### config.mk
export PLATFORM = ihp-sg13g2
export DESIGN_NAME = riscv_lsu
export DESIGN_NICKNAME = d
export VERILOG_FILES = /design/src/rtl/riscv_lsu.sv
export SDC_FILE = /design/constraint.sdc
export NUM_CORES = 1
export LEC_CHECK = 0
export CORE_MARGIN = 20
export CORE_UTILIZATION = 25
export DETAILED_ROUTE_END_ITERATION = 10
export DONT_BUFFER_PORTS = 1
export GPL_TIMING_DRIVEN = 0
export PLACE_DENSITY = 0.36
export SYNTH_ARGS = -nofsm -noshare
export SYNTH_HDL_FRONTEND = slang
export SYNTH_SLANG_ARGS = --single-unit
### constraint.sdc
create_clock -name clk -period 1.7 [get_ports clk]
set_input_delay 0.34 -clock clk [delete_from_list [all_inputs] [get_ports clk]]
set_output_delay 0.34 -clock clk [all_outputs]
set_load 0.05 [all_outputs]
### src/rtl/riscv_lsu.sv
// ---------------------------------------------------------------------------
// riscv_lsu -- load/store unit between the multicycle core FSM and data memory
//
// Accepts one byte/half/word/double request at a time, checks alignment,
// drives one aligned memory access with byte enables and lane-replicated
// store data, waits for mem_ack, then returns sign/zero-extended load data.
// Misaligned or illegal-size requests are answered with resp_err and never
// reach memory.
//
// Handshakes:
//   core side : a request is taken on a rising edge with req_valid && req_ready;
//               req_ready is high only while idle. resp_valid is a one-cycle
//               pulse; resp_rdata/resp_err hold until the next pulse.
//   mem side  : mem_req and its qualifiers are held stable until a cycle with
//               mem_ack=1; mem_rdata is sampled in that same cycle.
//
// Ports:
//   clk, rst (async, active-low)
//   req_valid/req_ready/req_we/req_size/req_unsigned/req_addr/req_wdata : request
//   resp_valid/resp_rdata/resp_err                                      : response
//   mem_req/mem_we/mem_addr/mem_be/mem_wdata/mem_ack/mem_rdata           : memory
//   dbg_state : current FSM state (0=IDLE, 1=ACCESS, 2=RESP)
//
// Optional feature: define LSU_TIMEOUT_EN to abandon an access with resp_err
// after TIMEOUT cycles without mem_ack. Without it ACCESS waits indefinitely.
// ---------------------------------------------------------------------------
module riscv_lsu #(
    parameter int ADDR_W  = 32,
    parameter int DATA_W  = 32,
    parameter int TIMEOUT = 255
) (
    input  logic                  clk,
    input  logic                  rst,
    input  logic                  req_valid,
    output logic                  req_ready,
    input  logic                  req_we,
    input  logic [1:0]            req_size,
    input  logic                  req_unsigned,
    input  logic [ADDR_W-1:0]     req_addr,
    input  logic [DATA_W-1:0]     req_wdata,
    output logic                  resp_valid,
    output logic [DATA_W-1:0]     resp_rdata,
    output logic                  resp_err,
    output logic                  mem_req,
    output logic                  mem_we,
    output logic [ADDR_W-1:0]     mem_addr,
    output logic [DATA_W/8-1:0]   mem_be,
    output logic [DATA_W-1:0]     mem_wdata,
    input  logic                  mem_ack,
    input  logic [DATA_W-1:0]     mem_rdata,
    output logic [1:0]            dbg_state
);

    localparam int NB    = DATA_W / 8;
    localparam int OFF_W = $clog2(NB);

    if (!(DATA_W == 32 || DATA_W == 64) || TIMEOUT < 1) begin : g_bad_param
        $error("riscv_lsu: DATA_W must be 32 or 64 and TIMEOUT at least 1");
    end

    typedef enum logic [1:0] {
        S_IDLE   = 2'd0,
        S_ACCESS = 2'd1,
        S_RESP   = 2'd2
    } state_t;

    state_t             r_state;
    logic               r_ready;
    logic               r_resp_valid;
    logic               r_resp_err;
    logic [DATA_W-1:0]  r_resp_rdata;
    logic               r_mem_req;
    logic               r_mem_we;
    logic [ADDR_W-1:0]  r_mem_addr;
    logic [NB-1:0]      r_mem_be;
    logic [DATA_W-1:0]  r_mem_wdata;
    logic               r_we;
    logic [1:0]         r_size;
    logic               r_unsigned;
    logic [OFF_W-1:0]   r_off;

    logic               w_err;
    logic [OFF_W-1:0]   w_off;
    logic [NB-1:0]      w_be;
    logic [DATA_W-1:0]  w_wrep;
    logic [DATA_W-1:0]  w_shift;
    logic [DATA_W-1:0]  w_load;
    logic               w_tmo_hit;

    assign w_off = req_addr[OFF_W-1:0];

    // Alignment / legal-size check on the incoming request.
    always_comb begin
        w_err = 1'b0;
        case (req_size)
            2'd1:    w_err = req_addr[0];
            2'd2:    w_err = |req_addr[1:0];
            2'd3:    w_err = (DATA_W == 32) || (|req_addr[2:0]);
            default: w_err = 1'b0;
        endcase
    end

    // Byte enables: one bit per accessed byte, starting at the lane offset.
    // Store data: lane i takes byte (i mod access-size) of the right-aligned data.
    always_comb begin
        int nb;
        nb     = 1 << req_size;
        w_be   = '0;
        w_wrep = '0;
        for (int i = 0; i < NB; i++) begin
            w_be[i] = (i >= int'(w_off)) && (i < int'(w_off) + nb);
            w_wrep[8*i +: 8] = req_wdata[8*(i % nb) +: 8];
        end
    end

    // Load path: bring the addressed lanes down to bit 0, then extend.
    assign w_shift = mem_rdata >> {r_off, 3'b000};

    always_comb begin
        int nbits;
        int sidx;
        nbits  = 8 << r_size;
        sidx   = (nbits > DATA_W) ? DATA_W - 1 : nbits - 1;
        w_load = '0;
        for (int i = 0; i < DATA_W; i++) begin
            w_load[i] = (i < nbits) ? w_shift[i] : (!r_unsigned && w_shift[sidx]);
        end
    end

`ifdef LSU_TIMEOUT_EN
    localparam int CW = ($clog2(TIMEOUT + 1) > 8) ? $clog2(TIMEOUT + 1) : 8;
    logic [CW-1:0] r_tmo;

    // Counts ACCESS cycles without mem_ack; held at zero outside ACCESS so it
    // is clear on every entry.
    always_ff @(posedge clk or negedge rst) begin
        if (!rst) begin
            r_tmo <= '0;
        end else if (r_state != S_ACCESS) begin
            r_tmo <= '0;
        end else if (!mem_ack) begin
            r_tmo <= r_tmo + 1'b1;
        end
    end

    // The current cycle is the TIMEOUT-th without acknowledge.
    assign w_tmo_hit = (r_tmo == CW'(TIMEOUT - 1));
`else
    assign w_tmo_hit = 1'b0;
`endif

    always_ff @(posedge clk or negedge rst) begin
        if (!rst) begin
            r_state      <= S_IDLE;
            r_ready      <= 1'b1;
            r_resp_valid <= 1'b0;
            r_resp_err   <= 1'b0;
            r_resp_rdata <= '0;
            r_mem_req    <= 1'b0;
            r_mem_we     <= 1'b0;
            r_mem_addr   <= '0;
            r_mem_be     <= '0;
            r_mem_wdata  <= '0;
            r_we         <= 1'b0;
            r_size       <= 2'd0;
            r_unsigned   <= 1'b0;
            r_off        <= '0;
        end else begin
            r_resp_valid <= 1'b0;
            case (r_state)
                S_IDLE: begin
                    if (req_valid) begin
                        r_ready    <= 1'b0;
                        r_we       <= req_we;
                        r_size     <= req_size;
                        r_unsigned <= req_unsigned;
                        r_off      <= w_off;
                        if (w_err) begin
                            r_state      <= S_RESP;
                            r_resp_valid <= 1'b1;
                            r_resp_err   <= 1'b1;
                            r_resp_rdata <= '0;
                        end else begin
                            r_state     <= S_ACCESS;
                            r_mem_req   <= 1'b1;
                            r_mem_we    <= req_we;
                            r_mem_addr  <= {req_addr[ADDR_W-1:OFF_W], {OFF_W{1'b0}}};
                            r_mem_be    <= w_be;
                            r_mem_wdata <= w_wrep;
                        end
                    end
                end
                S_ACCESS: begin
                    // An acknowledge in the limit cycle takes priority.
                    if (mem_ack) begin
                        r_state      <= S_RESP;
                        r_mem_req    <= 1'b0;
                        r_resp_valid <= 1'b1;
                        r_resp_err   <= 1'b0;
                        r_resp_rdata <= r_we ? '0 : w_load;
                    end else if (w_tmo_hit) begin
                        r_state      <= S_RESP;
                        r_mem_req    <= 1'b0;
                        r_resp_valid <= 1'b1;
                        r_resp_err   <= 1'b1;
                        r_resp_rdata <= '0;
                    end
                end
                S_RESP: begin
                    r_state <= S_IDLE;
                    r_ready <= 1'b1;
                end
                default: begin
                    r_state <= S_IDLE;
                    r_ready <= 1'b1;
                end
            endcase
        end
    end

    assign req_ready  = r_ready;
    assign resp_valid = r_resp_valid;
    assign resp_err   = r_resp_err;
    assign resp_rdata = r_resp_rdata;
    assign mem_req    = r_mem_req;
    assign mem_we     = r_mem_we;
    assign mem_addr   = r_mem_addr;
    assign mem_be     = r_mem_be;
    assign mem_wdata  = r_mem_wdata;
    assign dbg_state  = r_state;

endmodule

== After elaboration in Yosys (flattened, before gate mapping) ==
Index checks and enable logic that the tools add are counted.

* Add/subtract/negate cells: 2
* Multipliers: 0
* Div/mod/pow operators: 4
* $lt $le $gt $ge: 41
* Equal/unequal tests: 8
* Shifts and indexed selects: 7
* Multiplexer cells: 59
* Bitwise gates (word level): 2
* Reductions and logical operators: 14

{| class="wikitable"
|+ Operators by type and width
! kind !! number
|-
| 6-bit by 32-bit < comparator with 1-bit output, first input constant || 16
|-
| 5-bit by 32-bit < comparator with 1-bit output, first input constant || 8
|-
| 32-bit two-way mux || 5
|-
| 3-bit by 32-bit < comparator with 1-bit output, first input constant || 4
|-
| 4-bit by 32-bit < comparator with 1-bit output, first input constant || 4
|-
| 32-bit by 32-bit variable part select with 8-bit output || 4
|-
| 1-bit by 32-bit < comparator with 1-bit output, first input constant || 2
|-
| 2-bit by 32-bit < comparator with 1-bit output, first input constant || 2
|-
| 3-bit by 32-bit remainder unit with 32-bit output, first input constant || 2
|-
| 32-bit one-hot mux with 2 select lines || 1
|-
| 1-bit two-way mux || 43
|-
| 3-bit by 32-bit adder with 32-bit output || 1
|-
| 32-bit by 7-bit greater-than comparator with 1-bit output, second input constant || 1
|-
| 32-bit by 7-bit < comparator with 1-bit output, second input constant || 1
|-
| 1-bit by 32-bit remainder unit with 32-bit output, first input constant || 1
|-
| 2-bit by 32-bit remainder unit with 32-bit output, first input constant || 1
|-
| 1-bit by 2-bit left shift with 32-bit output, first input constant || 1
|-
| 4-bit by 2-bit left shift with 32-bit output, first input constant || 1
|-
| 32-bit by 5-bit right shift with 32-bit output || 1
|-
| 32-bit by 2-bit subtractor with 32-bit output, second input constant || 1
|-
| 2-bit inequality test, second input constant || 4
|-
| 1-bit one-hot mux with 2 select lines || 4
|-
| 4-bit AND reduction || 2
|-
| 2-bit two-way mux || 3
|-
| 15 further kinds || 24
|}

* Bits in registers: 111
* Bits in latches: 0
* Memory bits (writable): 0
* ROM bits: 0
* Input port bits: 104
* Output and inout bits: 107
* Logic and storage cells: 151
* Memories: 0

== Depth between registers and ports, before layout ==
* Depth in word-level cells: 11
* Gate-level depth with buffers: 8
* Mapped depth without buffers: 5

== Worst setup path after synthesis ==
No wires, ideal clock.

* Path kind: input port to flip-flop
* From: input port req_addr[0]
* To: register r_mem_addr[13] (netlist: mem_addr[13])
* Library setup time: 0.123 ns
* Arrival: 1.102 ns
* Data required time: 1.577 ns
* Path slack: 0.474 ns
* Cell stages on the path: 8
* Path buffers: 4
* Cells stage by stage: buf_8 > or3_1 > nand2_2 > and2_1 > buf_8 > buf_16 > buf_16 > mux2_1

* Longest elaborated chain between the ends: 4

{| class="wikitable"
|+ Ends and longest elaborated chain
! element !! line !! text
|-
| start: declaration || 39 || <nowiki>input logic [ADDR_W-1:0] req_addr,</nowiki>
|-
| 2-bit OR reduction || 97 || <nowiki>2'd2: w_err = |req_addr[1:0];</nowiki>
|-
| 1-bit one-hot mux with 3 select lines (*) || 95 || <nowiki>case (req_size)</nowiki>
|-
| 1-bit inverter (no source line) (*) || -- ||
|-
| 3-bit AND reduction (no source line) (*) || -- ||
|-
| end signal: assignment || 187 || <nowiki>r_mem_addr <= {req_addr[ADDR_W-1:OFF_W], {OFF_W{1'b0}}};</nowiki>
|-
| end: declaration || 74 || <nowiki>logic [ADDR_W-1:0] r_mem_addr;</nowiki>
|}

Every way passes the cells marked *; elsewhere a longest branch is shown, timed or not.
A chain may end at the register's enable or synchronous reset.

== Final worst setup path ==
* From: register r_state[1] (netlist: dbg_state[1])
* To: register r_mem_wdata[13] (netlist: mem_wdata[13])

* Longest elaborated chain between the ends: 2

{| class="wikitable"
|+ Ends and longest elaborated chain
! element !! line !! text
|-
| start: declaration || 67 || <nowiki>state_t r_state;</nowiki>
|-
| start signal: assignment || 154 || <nowiki>r_state <= S_IDLE;</nowiki>
|-
| start signal: assignment || 179 || <nowiki>r_state <= S_RESP;</nowiki>
|-
| start signal: assignment || 184 || <nowiki>r_state <= S_ACCESS;</nowiki>
|-
| 2-bit zero test || 170 || <nowiki>case (r_state)</nowiki>
|-
| 3-bit AND reduction (no source line) || -- ||
|-
| end signal: assignment || 189 || <nowiki>r_mem_wdata <= w_wrep;</nowiki>
|-
| end: declaration || 76 || <nowiki>logic [DATA_W-1:0] r_mem_wdata;</nowiki>
|}

Every way passes these cells.

==> impl_metrics.toml <==
[run_status]
status = "complete, but fails checks"
violations = "fanout limit"

[floorplanning]
core_um2 = 39150
tapCellCount = 0
die_y_um = 239.8
fp-row-count = 52
initial_core_util_pct = 25.50
dieArea_um2 = 57520
ios = 211
die_width_um = 239.8

[place]
place_inst = 495
postPlaceCellArea_um2 = 10190
gp_congestion = 0.5602
portBuffers = 0
hpwl_mm = 21.29

[worst_setup_path]
critPathTopFamily = "buffers and inverters"
crit_buf_inv = 5
path_cells = "nand2b_2 -> nor2_2 -> and2_1 -> buf_8 -> buf_16 -> buf_4 -> buf_16 -> buf_2 -> mux2_1"
critical_path_class = "flop to flop"
r2r_setup_slack_ns = 0.14
crit_arrival_ns = 1.74
slowest_stage = "dfrbpq_2"
cp-start-kind = "flop"
worstPathMaxFanout = 8
critPathRequiredTime_ns = 1.88
crit_path_end_kind = "flop"
slowest_delay_ns = 0.28
crit_top_cell = "buf_16"

[detailed_routing]
wl_per_cell_um = 52.77
drt-initial-drc-count = 127
drt-total-wl_mm = 27.12
ant_nets = 0
avgViaCountPerCell = 7.140
via_count = 3670
post-route-drc-count = 0
dr.pass1.iters = 4

[clock_tree]
clk_pin_slew_ns = 0.03
cts_buffers = 17
clockRootBuffer = "buf_8"
cts_buffer_depth = 2
cts_tree = "done"
cts.sinks = 111
cts_hold_repair.buffers = 0
htree_levels = 4
clkLatencyLatePin_ns = 0.30

[layout]
final_cells = 514
stdcell_area_um2 = 10980
area_growth_syn_to_layout_pct = 9.960
drive_gt1_share_pct = 11.67
nNetsFinal = 619
antenna_cells = 0

[timing]
holdWs_ns = 0.1451
rsz0062_at_grt = "false"
worst_pin_slew_ns = 0.4231
maxSlewViolCount = 0
max_freq_ghz = 0.6406
min_period_ns = 1.561
finalCritPeriodShare_pct = 91.83
drv_fanout = 1
fin_tns_setup_ns = 0
clock_skew_ns = 0.002596
finalHoldViolCount = 0
timing.slew.headroom_pct = 83.13
finalSetupViolCount = 0

[global_route]
antenna_found_initial = 0
use_metal4_pct = 0
gr-max-usage-layer = "Metal2"
gr-usage-metal2_pct = 13.76
overflow = 0
grtUsagemetal3_pct = 11.36
grt_pass1_wl_mm = 37.86
grt_max_degree = 112
grt_usage_pct = 6.229
grt_pass1_vias = 4039

[logic_synthesis]
synth_cells = 466
ys_seq_area_share_pct = 54.48
synth_common_cells = "dfrbpq_1 (111), mux2_1 (110), o21ai_1 (33)"
synth_area_leaders = "dfrbpq_1 (54%), mux2_1 (20%), o21ai_1 (3.0%)"
synth_top_area_share_pct = 54.48
ys_ff_latch = 111
yosysWarnings = 1
yosysTopAreaCell = "dfrbpq_1"
syn-cell-area_um2 = 9983
avgSynthCellArea_um2 = 21.42
yosysUniqueCellTypes = 34
synth.most_common_cell = "dfrbpq_1"
synth_flop_cell = "dfrbpq_1"

[pwr]
p_per_area_nw_per_um2 = 913.2
ir_worst_vdd_uv = 6629
p_leak_uw = 1.836

[worst_hold_path]
hp-class = "primary input to async pin"

[job]
maxCapViolCount = 0
what timing repair did:
item | 4_1_cts | 5_1_grt
setup buffers | 1 | 0
endpoints found under the hold margin | 0 | 0
resized for setup | 8 | 2
endpoints found under the setup margin | 62 | 8
final cells by class:
class                   instances  area [um2]
inverters                       9       52.62
repair buffers                 29       228.6
fillers                      2565       28180
multi-input cells             308        3886
tie cells                       2       14.52
clock buffers                  17       749.3
flip-flops and latches        111        5441
plain buffers                  37       598.8
clock inverters                 1       5.443
path summary, 6_finish.rpt:
check / start / endpoint / cells after the start
min in group clk: req_addr[6] / mem_addr[6] / 1
hold reg to reg: r_unsigned / r_unsigned / 1
setup / recovery: dbg_state[1] / mem_wdata[13] / 9
max in group asynchronous: rst / mem_addr[29] / 0
hold / removal: rst / mem_addr[2] / 0
setup reg to reg: dbg_state[1] / mem_wdata[13] / 9
routing by layer:
| metal | vias up | routed length [um] |
|---|---|---|
| Metal5 | - | 13 |
| Metal4 | 2 | 273 |
| Metal3 | 33 | 13860 |
| Metal2 | 1795 | 12980 |
| Metal1 | 1840 | - |
metrics by stage:
step | worst slack, ns | power [uW] | utilization [%]
2_1_floorplan | 0.4745 | 7336 | -
3_3_place_gp | 0.2440 | 7842 | 25.51
3_5_place_dp | -0.5885 | 7907 | 26.03
4_1_cts | 0.05910 | 10150 | 28.03
5_1_grt | 0.05086 | 10420 | 28.04
6_report | 0.1389 | 10020 | 28.04
kinds of logic after synthesis:
| family | after synthesis | share of synthesized area, % |
|---|---|---|
| AND/OR/NAND/NOR | 118 | 10.80 |
| flip-flops | 111 | 54.48 |
| multiplexers | 110 | 19.99 |
| AO/OA/AOI/OAI | 78 | 7.844 |
| buffers and inverters | 46 | 6.525 |
| XOR/XNOR | 2 | 0.2908 |
| other | 1 | 0.07271 |
report_power, final:
part           total (uW)  internal, uW  switching, uW
Sequential           6470          4680           1790
Clock                2200          1410            790
Combinational        1350           780            570
Total               10000          6870           3150
sequential cells by signal, indices dropped and copies added, names as in the netlist, 2 cells and up:
register and flops:
dbg_state 2, mem_addr 30, mem_be 4, mem_wdata 32
r_off 2, r_size 2, resp_rdata 32
cell usage in the layout, fill, tap and decap left out, types with 2 or more instances in the layout:
cell / instances
nor3_1: 4
tielo: 2
dfrbpq_1: 109
nor2_1: 19
buf_2: 14
a21o_1: 8
nor3_2: 3
dfrbpq_2: 2
nand2b_1: 10
nand2_1: 15
a21oi_1: 13
o21ai_1: 33
nor2_2: 2
a22oi_1: 23
buf_8: 6
inv_2: 2
nor2b_1: 10
mux2_1: 110
nor4_1: 8
inv_1: 8
nand3_1: 20
buf_4: 7
buf_1: 35
buf_16: 21
and2_1: 20
No activity file was read; power rests on OpenSTA's default activity.
